The PDK used here is ASAP7 with modified .lib files: the timing, capacitance and power values were changed, while the .lef, .gds and wire RC files are unchanged. All results below are for the modified .lib, and differ from what the original PDK gives.

<file path="config.mk">
export PLATFORM = asap7
export DESIGN_NAME = rfile_dmach
export DESIGN_NICKNAME = d
export VERILOG_FILES = /design/src/rtl/rfile_dmach.sv
export SDC_FILE = /design/constraint.sdc
export NUM_CORES = 2
export LEC_CHECK = 0
export ABC_AREA = 1
export BC_NLDM_LIB_FILES = /design/modified/asap7sc7p5t_AO_RVT_FF_nldm_211120.lib /design/modified/asap7sc7p5t_INVBUF_RVT_FF_nldm_220122.lib /design/modified/asap7sc7p5t_OA_RVT_FF_nldm_211120.lib /design/modified/asap7sc7p5t_SIMPLE_RVT_FF_nldm_211120.lib /design/modified/asap7sc7p5t_SEQ_RVT_FF_nldm_220123.lib
export BUFFER_PORTS_ARGS = -buffer_cell BUFx4_ASAP7_75t_R
export CAP_MARGIN = 20
export CORE_ASPECT_RATIO = 1.25
export CORE_MARGIN = 0.5
export CORE_UTILIZATION = 60
export CORNER = BC
export DETAILED_ROUTE_END_ITERATION = 16
export GPL_TIMING_DRIVEN = 0
export PLACE_DENSITY = 0.9
export SLEW_MARGIN = 20
export SYNTH_ARGS = -nofsm -noshare
export SYNTH_HDL_FRONTEND = slang
export SYNTH_SLANG_ARGS = --single-unit
</file>
<file path="constraint.sdc">
# times in ps, capacitances in fF
create_clock -name clk -period 285 [get_ports clk]
set_input_delay 14.25 -clock clk [delete_from_list [all_inputs] [get_ports clk]]
set_output_delay 14.25 -clock clk [all_outputs]
set_load 0.5 [all_outputs]
</file>
<file path="src/rtl/rfile_dmach.sv">
// General-purpose register file (2R/1W) with NCH DMA channel descriptors.
// Each channel holds an address and a count, and a step strobe advances the address and decrements the count.
module rfile_dmach #(
  parameter int unsigned DATA_W  = 32,
  parameter int unsigned REG_N   = 16,
  parameter int unsigned REG_AW  = 4,
  parameter int unsigned NCH     = 2,
  parameter int unsigned STRIDE  = 4,
  parameter bit          BYPASS  = 1'b1,
  parameter bit          ZERO_R0 = 1'b1
) (
  input  logic                  clk,
  input  logic                  rst_n,
  input  logic [REG_AW-1:0]     i_a1,
  input  logic [REG_AW-1:0]     i_a2,
  output logic [DATA_W-1:0]     o_rd1,
  output logic [DATA_W-1:0]     o_rd2,
  input  logic [REG_AW-1:0]     i_a3,
  input  logic [DATA_W-1:0]     i_wd3,
  input  logic                  i_we3,
  input  logic [NCH-1:0]        i_ch_we_sa,
  input  logic [NCH-1:0]        i_ch_we_dnum,
  input  logic [NCH*DATA_W-1:0] i_ch_sa_in,
  input  logic [NCH*DATA_W-1:0] i_ch_dnum_in,
  input  logic [NCH-1:0]        i_ch_step,
  output logic [NCH*DATA_W-1:0] o_ch_sa,
  output logic [NCH*DATA_W-1:0] o_ch_dnum,
  output logic [NCH-1:0]        o_ch_busy,
  output logic [NCH-1:0]        o_ch_done
);

  logic [DATA_W-1:0]           regs_q [REG_N];
  logic [NCH-1:0][DATA_W-1:0]  sa_q;
  logic [NCH-1:0][DATA_W-1:0]  dnum_q;
  logic [NCH-1:0]              done_q;
  logic                        wr_ok;

  assign wr_ok = i_we3 && !(ZERO_R0 && (i_a3 == '0));

  always_ff @(posedge clk) begin
    if (!rst_n) begin
      for (int unsigned i = 0; i < REG_N; i++) regs_q[i] <= '0;
    end else if (wr_ok) begin
      regs_q[i_a3] <= i_wd3;
    end
  end

  // Forwarding uses wr_ok, so a discarded r0 write is never forwarded.
  always_comb begin
    o_rd1 = regs_q[i_a1];
    o_rd2 = regs_q[i_a2];
    if (BYPASS && wr_ok && (i_a1 == i_a3)) o_rd1 = i_wd3;
    if (BYPASS && wr_ok && (i_a2 == i_a3)) o_rd2 = i_wd3;
    if (ZERO_R0 && (i_a1 == '0)) o_rd1 = '0;
    if (ZERO_R0 && (i_a2 == '0)) o_rd2 = '0;
  end

  // A load on either field suppresses the step for both fields in that cycle.
  always_ff @(posedge clk) begin
    if (!rst_n) begin
      sa_q   <= '0;
      dnum_q <= '0;
      done_q <= '0;
    end else begin
      for (int unsigned k = 0; k < NCH; k++) begin
        done_q[k] <= 1'b0;
        if (i_ch_we_sa[k] || i_ch_we_dnum[k]) begin
          if (i_ch_we_sa[k])   sa_q[k]   <= i_ch_sa_in[k*DATA_W +: DATA_W];
          if (i_ch_we_dnum[k]) dnum_q[k] <= i_ch_dnum_in[k*DATA_W +: DATA_W];
        end else if (i_ch_step[k] && (dnum_q[k] != '0)) begin
          sa_q[k]   <= sa_q[k] + DATA_W'(STRIDE);
          dnum_q[k] <= dnum_q[k] - DATA_W'(1);
          done_q[k] <= (dnum_q[k] == DATA_W'(1));
        end
      end
    end
  end

  always_comb begin
    o_ch_busy = '0;
    for (int unsigned k = 0; k < NCH; k++) o_ch_busy[k] = (dnum_q[k] != '0);
  end

  assign o_ch_sa   = sa_q;
  assign o_ch_dnum = dnum_q;
  assign o_ch_done = done_q;

endmodule

</file>
<file path="asap7_excerpts/config.mk">
# Some lines of asap7/config.mk
# A value set with ?= is a default, which the design's own settings replace.
export DONT_USE_CELLS          = *x1p*_ASAP7* *xp*_ASAP7*
export DONT_USE_CELLS          += SDF* ICG*
export PLACE_DENSITY ?= 0.60
export MIN_ROUTING_LAYER       ?= M2
export MIN_CLK_ROUTING_LAYER   ?= M4
export MAX_ROUTING_LAYER       ?= M7
</file>
<file path="asap7_excerpts/tech.lef">
# Some lines of asap7/lef/asap7_tech_1x_201209.lef
LAYER M1
  TYPE ROUTING ;
  DIRECTION VERTICAL ;
  PITCH 0.036 ;
  WIDTH 0.018 ;
END M1
LAYER M2
  TYPE ROUTING ;
  DIRECTION HORIZONTAL ;
  WIDTH 0.018 ;
  PITCH 0.045 0.036 ;
END M2
LAYER M3
  TYPE ROUTING ;
  DIRECTION VERTICAL ;
  PITCH 0.036 ;
  WIDTH 0.018 ;
END M3
LAYER M4
  TYPE ROUTING ;
  DIRECTION HORIZONTAL ;
  PITCH 0.048 ;
  WIDTH 0.024 ;
END M4
LAYER M5
  TYPE ROUTING ;
  DIRECTION VERTICAL ;
  PITCH 0.048 ;
  WIDTH 0.024 ;
END M5
LAYER M6
  TYPE ROUTING ;
  DIRECTION HORIZONTAL ;
  PITCH 0.064 ;
  WIDTH 0.032 ;
END M6
LAYER M7
  TYPE ROUTING ;
  DIRECTION VERTICAL ;
  PITCH 0.064 ;
  WIDTH 0.032 ;
  TYPE ROUTING ;
  DIRECTION VERTICAL ;
END M7
# Some lines of asap7/lef/asap7sc7p5t_28_R_1x_220121a.lef
SITE asap7sc7p5t
  CLASS CORE ;
  SIZE 0.054 BY 0.270 ;
END asap7sc7p5t
</file>
<file path="asap7_excerpts/setRC.tcl">
# Some lines of asap7/setRC.tcl
# Resistance in kohm and capacitance in fF, per um of wire. Final timing uses extracted values instead.
set_layer_rc -layer M2 -resistance 4.62311E-02 -capacitance 1.84542E-01
set_layer_rc -layer M3 -resistance 3.63251E-02 -capacitance 1.53955E-01
set_layer_rc -layer M4 -resistance 2.03083E-02 -capacitance 1.89434E-01
set_layer_rc -layer M5 -resistance 1.93005E-02 -capacitance 1.71593E-01
set_layer_rc -layer M6 -resistance 1.18619E-02 -capacitance 1.76146E-01
set_layer_rc -layer M7 -resistance 1.25311E-02 -capacitance 1.47030E-01
set_wire_rc -signal -resistance 3.23151E-02 -capacitance 1.73323E-01
set_wire_rc -clock -resistance 5.13971E-02 -capacitance 1.44549E-01
</file>
<file path="asap7_excerpts/modified/cells.lib">
/* modified .lib: these are not the original PDK's values */
/* An excerpt, not the whole library; the values are the modified ones that the flow read. It holds,
   for a selection of cell families, the type with the most total area after synthesis. It also
   covers part of the worst setup path after layout. Some of that path's arcs have their delay
   table, with only the index points near the path's slews and loads. Further tables are examples,
   with their first few index points only. Units and nominal conditions, the same in each file, are
   given once. Everything else is left out. */
/* /design/modified/asap7sc7p5t_AO_RVT_FF_nldm_211120.lib (modified) */
library (asap7sc7p5t_AO_RVT_FF_nldm_211120) {
  delay_model : table_lookup;
  capacitive_load_unit (1,ff);
  leakage_power_unit : "1pW";
  time_unit : "1ps";
  voltage_unit : "1V";
  input_threshold_pct_fall : 50;
  input_threshold_pct_rise : 50;
  nom_voltage : 0.77;
  output_threshold_pct_fall : 50;
  output_threshold_pct_rise : 50;
  slew_lower_threshold_pct_fall : 10;
  slew_lower_threshold_pct_rise : 10;
  slew_upper_threshold_pct_fall : 90;
  slew_upper_threshold_pct_rise : 90;
  lu_table_template (delay_template_7x7_x1) {
    variable_1 : input_net_transition;
    variable_2 : total_output_net_capacitance;
  }
  cell (AO22x1_ASAP7_75t_R) {
    area : 0.13122;
    leakage_power () {
      value : 51.7519;
    }
    pin (Y) {
      direction : output;
      function : "(A1 * A2) + (B1 * B2)";
      max_capacitance : 46.08;
      timing () {
        related_pin : "A1";
        timing_sense : positive_unate;
        timing_type : combinational;
        cell_rise (delay_template_7x7_x1) {
          index_1 ("5, 10");
          index_2 ("0.72, 1.44, 2.88");
          values ( \
            "18.3147, 21.2433, 26.2969", \
            "19.4495, 22.3743, 27.4277" \
          );
        }
      }
    }
    pin (A1) {
      direction : input;
      capacitance : 0.493994;
      rise_capacitance : 0.493994;
      fall_capacitance : 0.493716;
    }
    pin (A2) {
      direction : input;
      capacitance : 0.536801;
      rise_capacitance : 0.53021;
      fall_capacitance : 0.536801;
    }
    pin (B1) {
      direction : input;
      capacitance : 0.522988;
      rise_capacitance : 0.522988;
      fall_capacitance : 0.51681;
    }
    pin (B2) {
      direction : input;
      capacitance : 0.554694;
      rise_capacitance : 0.554694;
      fall_capacitance : 0.554007;
    }
  }
}
/* /design/modified/asap7sc7p5t_INVBUF_RVT_FF_nldm_220122.lib (modified) */
library (asap7sc7p5t_INVBUF_RVT_FF_nldm_211120) {
  lu_table_template (delay_template_7x7_x1) {
    variable_1 : input_net_transition;
    variable_2 : total_output_net_capacitance;
  }
  cell (BUFx2_ASAP7_75t_R) {
    area : 0.0729;
    leakage_power () {
      value : 84.3692;
    }
    pin (Y) {
      direction : output;
      function : "A";
      max_capacitance : 92.16;
      timing () {
        related_pin : "A";
        timing_sense : positive_unate;
        timing_type : combinational;
        cell_fall (delay_template_7x7_x1) {
          index_1 ("5, 10");
          index_2 ("1.44, 2.88");
          values ( \
            "12.8593, 14.9813", \
            "14.4317, 16.5553" \
          );
        }
      }
    }
    pin (A) {
      direction : input;
      capacitance : 0.813629;
      rise_capacitance : 0.813629;
      fall_capacitance : 0.813155;
    }
  }
  cell (INVx1_ASAP7_75t_R) {
    area : 0.04374;
    leakage_power () {
      value : 30.9854;
    }
    pin (Y) {
      direction : output;
      function : "!A";
      max_capacitance : 46.08;
    }
    pin (A) {
      direction : input;
      capacitance : 0.943528;
      rise_capacitance : 0.943476;
      fall_capacitance : 0.943528;
    }
  }
  cell (INVx2_ASAP7_75t_R) {
    area : 0.05832;
    pin (Y) {
      direction : output;
      function : "!A";
      max_capacitance : 92.16;
      timing () {
        related_pin : "A";
        timing_sense : negative_unate;
        timing_type : combinational;
        cell_fall (delay_template_7x7_x1) {
          index_1 ("5, 10");
          index_2 ("5.76, 11.52, 23.04, 46.08");
          values ( \
            "6.4247, 10.9279, 19.8404, 37.7467", \
            "7.47492, 11.9891, 20.8981, 38.8309" \
          );
        }
      }
    }
    pin (A) {
      direction : input;
      capacitance : 1.82222;
      rise_capacitance : 1.8209;
      fall_capacitance : 1.82222;
    }
  }
}
/* /design/modified/asap7sc7p5t_OA_RVT_FF_nldm_211120.lib (modified) */
library (asap7sc7p5t_OA_RVT_FF_nldm_211120) {
  lu_table_template (delay_template_7x7_x1) {
    variable_1 : input_net_transition;
    variable_2 : total_output_net_capacitance;
  }
  power_lut_template (power_template_7x7_x1) {
    variable_1 : input_transition_time;
    variable_2 : total_output_net_capacitance;
  }
  cell (OAI21x1_ASAP7_75t_R) {
    area : 0.11664;
    leakage_power () {
      value : 61.355;
    }
    pin (Y) {
      direction : output;
      function : "(!A1 * !A2) + (!B)";
      max_capacitance : 46.08;
      timing () {
        related_pin : "A1";
        timing_sense : negative_unate;
        timing_type : combinational;
        cell_rise (delay_template_7x7_x1) {
          index_1 ("10, 20, 40, 80");
          index_2 ("0.72, 1.44");
          values ( \
            "6.20807, 7.49047", \
            "7.91649, 9.50266", \
            "10.2396, 12.3028", \
            "13.5339, 16.2015" \
          );
        }
      }
      internal_power () {
        related_pin : "B";
        when : "(!A1 * A2)";
        rise_power (power_template_7x7_x1) {
          index_1 ("5, 10");
          index_2 ("0.72, 1.44");
          values ( \
            "0.264515, 0.26963", \
            "0.258388, 0.261474" \
          );
        }
      }
    }
    pin (A1) {
      direction : input;
      capacitance : 1.36313;
      rise_capacitance : 1.36313;
      fall_capacitance : 1.34741;
    }
    pin (A2) {
      direction : input;
      capacitance : 1.18681;
      rise_capacitance : 1.18537;
      fall_capacitance : 1.18681;
    }
    pin (B) {
      direction : input;
      capacitance : 1.51678;
      rise_capacitance : 1.5161;
      fall_capacitance : 1.51678;
    }
  }
}
/* /design/modified/asap7sc7p5t_SIMPLE_RVT_FF_nldm_211120.lib (modified) */
library (asap7sc7p5t_SIMPLE_RVT_FF_nldm_250407) {
  lu_table_template (delay_template_7x7) {
    variable_1 : input_net_transition;
    variable_2 : total_output_net_capacitance;
  }
  power_lut_template (power_template_7x7) {
    variable_1 : input_transition_time;
    variable_2 : total_output_net_capacitance;
  }
  cell (AND2x2_ASAP7_75t_R) {
    area : 0.08748;
    cell_leakage_power : 83.1644;
    leakage_power () {
      value : 83.1644;
    }
    pin (Y) {
      direction : output;
      function : "(A * B)";
      max_capacitance : 92.16;
      timing () {
        related_pin : "A";
        timing_sense : positive_unate;
        timing_type : combinational;
        cell_rise (delay_template_7x7) {
          index_1 ("5, 10, 20");
          index_2 ("1.44, 2.88");
          values ( \
            "12.1676, 14.2511", \
            "12.9798, 15.0613", \
            "14.4292, 16.5217" \
          );
        }
      }
    }
    pin (A) {
      direction : input;
      capacitance : 0.656011;
      rise_capacitance : 0.656011;
      fall_capacitance : 0.642914;
    }
    pin (B) {
      direction : input;
      capacitance : 0.669333;
      rise_capacitance : 0.668321;
      fall_capacitance : 0.669333;
    }
  }
  cell (NAND2x1_ASAP7_75t_R) {
    area : 0.08748;
    cell_leakage_power : 66.4507;
    leakage_power () {
      value : 66.4507;
    }
    pin (Y) {
      direction : output;
      function : "(!A) + (!B)";
      max_capacitance : 46.08;
      timing () {
        related_pin : "B";
        timing_sense : negative_unate;
        timing_type : combinational;
        cell_rise (delay_template_7x7) {
          index_1 ("10, 20");
          index_2 ("2.88, 5.76");
          values ( \
            "11.39, 17.7362", \
            "14.1571, 20.5151" \
          );
        }
      }
    }
    pin (A) {
      direction : input;
      capacitance : 1.02503;
      rise_capacitance : 1.02503;
      fall_capacitance : 0.993044;
    }
    pin (B) {
      direction : input;
      capacitance : 1.02652;
      rise_capacitance : 1.02499;
      fall_capacitance : 1.02652;
    }
  }
  cell (NOR2x1_ASAP7_75t_R) {
    area : 0.08748;
    cell_leakage_power : 29.3587;
    leakage_power () {
      value : 29.3587;
    }
    pin (Y) {
      direction : output;
      function : "(!A * !B)";
      max_capacitance : 46.08;
      internal_power () {
        related_pin : "B";
        rise_power (power_template_7x7) {
          index_1 ("5, 10, 20");
          index_2 ("0.72, 1.44");
          values ( \
            "0.361322, 0.369672", \
            "0.352038, 0.358963", \
            "0.350397, 0.353911" \
          );
        }
      }
    }
    pin (A) {
      direction : input;
      capacitance : 1.15481;
      rise_capacitance : 1.11592;
      fall_capacitance : 1.15481;
    }
    pin (B) {
      direction : input;
      capacitance : 1.17044;
      rise_capacitance : 1.17044;
      fall_capacitance : 1.16836;
    }
  }
  cell (NOR2x2_ASAP7_75t_R) {
    area : 0.1458;
    pin (Y) {
      direction : output;
      function : "(!A * !B)";
      max_capacitance : 92.16;
      timing () {
        related_pin : "B";
        timing_sense : negative_unate;
        timing_type : combinational;
        cell_fall (delay_template_7x7) {
          index_1 ("10, 20, 40");
          index_2 ("5.76, 11.52");
          values ( \
            "8.26267, 12.7043", \
            "10.2354, 14.7413", \
            "13.0864, 18.6703" \
          );
        }
      }
    }
    pin (A) {
      direction : input;
      capacitance : 2.23481;
      rise_capacitance : 2.16111;
      fall_capacitance : 2.23481;
    }
    pin (B) {
      direction : input;
      capacitance : 2.36017;
      rise_capacitance : 2.36017;
      fall_capacitance : 2.3557;
    }
  }
  cell (OR4x1_ASAP7_75t_R) {
    area : 0.10206;
    cell_leakage_power : 34.828;
    leakage_power () {
      value : 34.828;
    }
    pin (Y) {
      direction : output;
      function : "(A) + (B) + (C) + (D)";
      max_capacitance : 46.08;
      timing () {
        related_pin : "A";
        timing_sense : positive_unate;
        timing_type : combinational;
        cell_rise (delay_template_7x7) {
          index_1 ("5, 10");
          index_2 ("0.72, 1.44");
          values ( \
            "7.04837, 8.50367", \
            "8.05546, 9.51251" \
          );
        }
      }
    }
    pin (A) {
      direction : input;
      capacitance : 0.650361;
      rise_capacitance : 0.650361;
      fall_capacitance : 0.648826;
    }
    pin (B) {
      direction : input;
      capacitance : 0.607509;
      rise_capacitance : 0.596123;
      fall_capacitance : 0.607509;
    }
    pin (C) {
      direction : input;
      capacitance : 0.606211;
      rise_capacitance : 0.593669;
      fall_capacitance : 0.606211;
    }
    pin (D) {
      direction : input;
      capacitance : 0.624139;
      rise_capacitance : 0.610503;
      fall_capacitance : 0.624139;
    }
  }
  cell (XOR2x2_ASAP7_75t_R) {
    area : 0.16038;
    cell_leakage_power : 151.411;
    leakage_power () {
      value : 151.411;
    }
    pin (Y) {
      direction : output;
      function : "(A * !B) + (!A * B)";
      max_capacitance : 92.16;
      timing () {
        related_pin : "A";
        timing_sense : non_unate;
        timing_type : combinational;
        cell_rise (delay_template_7x7) {
          index_1 ("5, 10");
          index_2 ("1.44, 2.88, 5.76");
          values ( \
            "27.9304, 31.0563, 36.3775", \
            "29.7045, 32.8354, 38.1556" \
          );
        }
      }
    }
    pin (A) {
      direction : input;
      capacitance : 1.03566;
      rise_capacitance : 0.955468;
      fall_capacitance : 1.03566;
    }
    pin (B) {
      direction : input;
      capacitance : 1.12501;
      rise_capacitance : 1.12501;
      fall_capacitance : 1.11821;
    }
  }
}
/* /design/modified/asap7sc7p5t_SEQ_RVT_FF_nldm_220123.lib (modified) */
library (asap7sc7p5t_SEQ_RVT_FF_nldm_220123) {
  lu_table_template (delay_template_7x7) {
    variable_1 : input_net_transition;
    variable_2 : total_output_net_capacitance;
  }
  power_lut_template (passive_power_template_7x1) {
    variable_1 : input_transition_time;
  }
  cell (DFFHQNx1_ASAP7_75t_R) {
    area : 0.2916;
    leakage_power () {
      value : 114.53;
    }
    pin (QN) {
      direction : output;
      function : "IQN";
      max_capacitance : 46.08;
      timing () {
        related_pin : "CLK";
        timing_sense : non_unate;
        timing_type : rising_edge;
        cell_fall (delay_template_7x7) {
          index_1 ("10, 20");
          index_2 ("1.44, 2.88, 5.76");
          values ( \
            "44.4073, 51.283, 61.8253", \
            "47.6394, 54.5078, 65.0535" \
          );
        }
      }
    }
    pin (CLK) {
      direction : input;
      capacitance : 0.563771;
      rise_capacitance : 0.558845;
      fall_capacitance : 0.563771;
      internal_power () {
        when : "(!D * !QN)";
        fall_power (passive_power_template_7x1) {
          index_1 ("5, 10");
          values ( \
            "0.518256, 0.514073" \
          );
        }
      }
    }
    pin (D) {
      direction : input;
      capacitance : 0.671058;
      rise_capacitance : 0.671058;
      fall_capacitance : 0.668796;
    }
    ff (IQN,IQNN) {
      clocked_on : "CLK";
      next_state : "!D";
    }
  }
}
</file>
(results with the modified .lib)
* Yosys cells after proc, flatten, opt, wreduce, memory -nomap -nowiden *
Memories as Yosys holds them, arrays and structs flattened.
Index checks and enable logic that the tools add are counted.

storage, ports and cells
  output and inout bits = 196
  memories = 1
  input port bits = 181
  bits in writable memories = 512
  bits in registers = 130

memory list
  memory  words  width  rd ports  clocked after memory_dff  write ports  line  source
  regs_q  16     32     2         0                         16           32    logic [DATA_W-1:0] regs_q [REG_N];

operators by class
  mux-type cells = 23
  bitwise gates (word level) = 3
  reductions and logical operators = 22
  add/sub/neg operators = 4
  eq/ne operators = 8

operators by type and width
  cell                   count
  $mux 32                17
  $add 32x3->32 const B  2
  $eq 32x1->1 const B    2
  $reduce_bool 32->1     2
  $sub 32x1->32 const B  2
  $reduce_or 32->1       1
  $logic_not 4->1        3
  $eq 4x4->1             2
  $ne 2x2->1 const B     4
  $reduce_and 2->1       4
  $reduce_or 3->1        2
  $logic_and 1x1->1      5
  $mux 1                 5
  $mux 4                 1
  $reduce_bool 2->1      2
  $not 1->1              3
  $logic_or 1x1->1       2
  $logic_not 1->1        1

* Depth between registers and ports, before layout *
  word-level depth = 8
  depth in mapped cells = 12

* Worst setup path before layout *
Ideal clock, no wire load.

  kind = register -> register
  start = reg dnum_q, in the netlist o_ch_dnum[50]
  end = reg dnum_q, in the netlist o_ch_dnum[60]
  stages on the path, launching flop included = 12
  setup slack = 73.9 ps
  arrival time = 193.3 ps
  data required time = 267.2 ps
  buffers on the path = 2
  cell sequence = DFFHQNx1 NAND2x1 NOR2x1 NAND2x1 NOR2x1 NAND2x2 NOR2x2 OAI21x1 BUFx6f BUFx6f OAI21x1 NOR2x1

between the ends
  word-level cells in the longest chain between the ends = 4

ends and longest elaborated chain
  what                                                   line  source
  start, declared                                        34    logic [NCH-1:0][DATA_W-1:0] dnum_q;
  start signal, assigned by index                        69    if (i_ch_we_dnum[k]) dnum_q[k] <= i_ch_dnum_in[k*DATA_W +: DATA_W];
  start signal, assigned by index                        72    dnum_q[k] <= dnum_q[k] - DATA_W'(1);
  branches (longest 4 deep; another with $sub 32x1->32)  -

Several ways; the timed one is not identified. The select of a mux whose other input is x is not followed.
A chain may end at the register's enable or synchronous reset.

* Worst setup path after layout *
  start = reg dnum_q, in the netlist o_ch_dnum[48]
  end = reg dnum_q, in the netlist o_ch_dnum[43]

between the ends
  word-level cells in the longest chain between the ends = 4

ends and longest elaborated chain
  what                         line  source
  $reduce_bool 32->1           70    end else if (i_ch_step[k] && (dnum_q[k] != '0)) begin
  $logic_and 1x1->1            70
  $reduce_bool 2->1 (no line)  -
  $reduce_and 2->1 (no line)   -

No other way between the ends.

* Use of the excerpt's cells after synthesis *
instances and area
  cell                           count  total area (µm²)
  DFFHQNx1                       610    177.876
  NOR2x1                         702    61.411
  OAI21x1                        504    58.787
  AO22x1                         324    42.515
  NAND2x1                        368    32.193
  INVx1                          730    31.930
  BUFx2                          344    25.078
  AND2x2                         52     4.549
  OR4x1                          34     3.470
  XOR2x2                         17     2.726
  NOR2x2                         5      0.729
  INVx2                          4      0.233
  types not in the excerpt (20)  1232   138.802
  total                          4926   580.299

* Worst setup path after layout, arc by arc *
With extracted wires. A load is pins plus wire; the timer also models wire resistance, so a delay can differ from the table's value at that load.

launch
  kind = register -> register
  clock arrival at the launching flip-flop = 81.3 ps

arc by arc
  cell      pins       edges         wire delay to the input (ps)  input slew (ps)  fanout  load capacitance (fF)  arc delay (ps)
  DFFHQNx1  CLK -> QN  rise -> fall  0.0                           16.8             4       5.32                   62.2
  NAND2x1   A -> Y     fall -> rise  0.3                           44.7             4       5.63                   27.6
  NOR2x1    A -> Y     rise -> fall  1.6                           37.9             2       2.33                   12.5
  NAND2x1   B -> Y     fall -> rise  0.5                           14.7             4       5.50                   18.3
  NOR2x1    A -> Y     rise -> fall  0.4                           32.0             2       3.78                   14.3
  NAND2x2   A -> Y     fall -> rise  0.3                           18.3             2       4.97                   13.5
  NOR2x2    B -> Y     rise -> fall  1.5                           18.9             4       7.28                   10.7
  OAI21x1   A2 -> Y    fall -> rise  1.3                           19.9             3       4.14                   13.5
  BUFx2     A -> Y     rise -> rise  0.2                           21.1             1       1.96                   17.3
  INVx2     A -> Y     rise -> fall  0.2                           9.1              8       13.73                  12.3
  BUFx4f    A -> Y     fall -> fall  2.6                           27.1             10      17.02                  26.4
  OAI21x1   A1 -> Y    fall -> rise  2.8                           27.0             1       1.20                   9.9
  BUFx2     A -> Y     rise -> rise  0.2                           11.7             1       1.65                   14.5
  NOR2x1    B -> Y     rise -> fall  0.2                           8.0              1       1.08                   4.9
  BUFx2     A -> Y     fall -> fall  0.1                           6.6              1       1.02                   12.7

at the end point
  arrival time = 364.1 ps
  data required time = 362.6 ps
  setup slack = -1.5 ps

(results with the modified .lib)
==> impl_metrics.yaml <==
outcome:
  status: "finished with violations"
  violations: "setup timing"
clock_network:
  clk_path_buf_depth: 3
  clkSlewWorstSetupHoldPaths_ps: 35
  clock_latency_ps: 88
  cts_num_sinks: 610
  cts.repair_timing.setup_buffer_count: 0
  cts-buffers-inserted: 25
  cts_root_buf: "BUFx8"
  htreeDepth: 1
  cts_tree: "built"
min_path:
  min_from: "i_wd3[19]"
  hold_class: "primary input to register"
critical_path:
  cp.arrival_ps: 364
  cpMaxStageDelayCell: "DFFHQNx1"
  required_ps: 363
  cp_cell_sequence: "NAND2x1 > NOR2x1 > NAND2x1 > NOR2x1 > NAND2x2 > NOR2x2 > OAI21x1 > BUFx2 > INVx2 > BUFx4f > OAI21x1 > BUFx2 > NOR2x1 > BUFx2"
  end_kind: "register"
  rr_startpoint: "o_ch_dnum[48]"
  critPathLaunchType: "register"
  worstPathMaxFanout: 10
  crit_start: "o_ch_dnum[48]"
  path_class: "register to register"
  critical_path.max_stage_delay_ps: 62
layout:
  syn2layout_area_growth_pct: 22.4
  fill_cells: 3945
  drive_gt1_share_pct: 42.0
  final_core_util_pct: 74.0
  multi_input_area_um2: 342
  register_area_um2: 178
  diodes: 0
  stdcell_count: 6652
  final_nets: 6496
sta:
  period_share_pct: 101
  slew_viol_final: 0
  tightest_slew_ps: 95.5
  hold_slack_ps: 3.34
  setup_ws_ps: -1.47
  setup_viol: 2
  slew_headroom_pct: 70.2
  hold_violations: 0
  skew_ps: 13.3
  fmax_mhz: 3490
  fin_crit_ps: 286
  tns_ps: -2.38
logic_synthesis:
  synth-seq-cells: 610
  yosysTopAreaCellShare_pct: 30.7
  syn-cell-area_um2: 580
  synthArstFlopShare_pct: 0
  syn_nets: 5107
  ys_types: 32
  yosys_warnings: 1
  synth.most_common_cell: "INVx1"
  syn_inst: 4926
  yosys-top-cells-count: "INVx1 (730), NOR2x1 (702), DFFHQNx1 (610)"
  yosysSeqAreaShare_pct: 30.7
  ys_top_cells_by_area: "DFFHQNx1 (31%), NOR2x1 (11%), OAI21x1 (10%)"
  synth_top_cell_by_area: "DFFHQNx1"
  synth_flop_cell: "DFFHQNx1"
  synth_area_per_cell_um2: 0.118
place:
  numPortBuffers: 370
  pre_cts_slack_ps: 45.5
  dp_cells: 5617
  dp_hpwl_um: 15200
  place.gp.congestion: 0.767
floorplanning:
  die_w_um: 28.8
  coreArea_um2: 959
  top_level_ports: 377
  dieArea_mm2: 0.00103
  die_y_um: 35.8
  num_rows: 128
  start_util_pct: 60.5
power:
  powerDensity_mw_per_mm2: 9430
  peakVddDrop_v: 0.00832
  power_leakage_nw: 336
route:
  drt-total-wl_um: 23500
  drt_drc_violations_left: 0
  dr.pass1.iters: 5
  detail_route.wl_per_cell_um: 3.53
  detail-route-antenna-nets: 0
  via_count: 58100
  viasPerCell: 8.73
  drt-initial-drc-count: 1460
global_routing:
  grt_max_degree: 33
  grt_usage_pct: 26.4
  grt_overflow: 0
  grt_pass1_vias: 51800
  grt_util_m3_pct: 54.1
  use_m4_pct: 12.6
  grt_first_pass_wirelength_um: 32300
  m2_usage_pct: 46.6
  grt-busiest-layer: "M3"
job:
  drv_cap: 0
-- logic make-up (layout without fill, tap and decap cells) --
group,after synthesis,count (layout),synth area share (%)
xor+xnor,27,27,0.746
flops,610,610,30.7
simple gates,1303,1303,20.8
buf+inv,1111,2516,10.4
compound gates,1875,1875,37.4
-- where the power goes --
group	switching (mW)	internal, mW
sequential	0.128	2.36
combinational	1.45	0.798
clock	1.30	0.664
total	2.88	3.82
-- registers in the layout (all words and copies together) (netlist names) --
signal,count
o_ch_sa,64
o_ch_dnum,64
o_ch_done,2
regs_q,480
-- worst max-delay path: cells and delay by family (launching register included) --
family	cells	cell delay, ps
DFF	1	62
buffers and inverters	5	83
AOI/OAI and AO/OA	2	23
and+or+nand+nor	7	102
-- layout make-up --
type	count	area share [%]
clock buffer	34	1.26
inverter	735	4.54
sequential	610	25.1
tap	321	1.32
buffer	376	3.99
multi-input combinational	3205	48.1
clock inverter	9	0.201
timing repair buffer	1362	15.5
-- routing by layer --
metal  vias up  wire, µm
M1       19200         -
M2       29100      5350
M3        7791     11000
M4        1824      4530
M5         157      2260
M6          71       115
M7           -       184
-- final timing paths --
kind,to,slack [ps],cells after the start
setup / recovery,o_ch_dnum[43],-1,14
hold / removal,regs_q[14][19],3,6
setup reg to reg,o_ch_dnum[43],-1,14
hold reg to reg,regs_q[1][10],39,1
-- through the flow --
step	total power, mW	instance area (µm²)
after floorplan	3.84	580
after global placement	4.34	627
after detailed placement	4.35	627
after CTS	6.50	710
after global routing	6.74	710
final	6.70	710
-- repair_timing --
action / CTS / global route
setup endpoints to repair: 0 / 15
hold buffers: 992 / 0
resized for setup: 0 / 8
endpoints found under the hold margin: 610 / 0
-- placed cells by master (no fill, tap or decap), types with 4 or more instances in the layout --
cell type,synthesis,layout
DFFHQNx2,0,6
AND3x1,26,26
OR4x1,34,34
AND2x2,52,52
BUFx5,0,4
BUFx4,0,370
NAND2x1,368,367
OA211x2,103,103
BUFx2,344,1339
XNOR2x2,10,10
DFFHQNx1,610,604
INVx2,4,5
OA21x2,571,571
BUFx6f,7,7
OA22x2,75,75
BUFx3,23,22
AO22x1,324,324
OAI22x1,145,145
NOR2x1,702,702
BUFx16f,0,22
NAND2x2,5,6
AO21x1,152,152
AND4x1,5,5
OAI21x1,504,504
XOR2x2,17,17
NOR3x1,64,64
NAND3x1,7,7
OR2x2,28,28
NOR2x2,5,5
INVx1,730,730
Power figures use the tool's default switching activity.
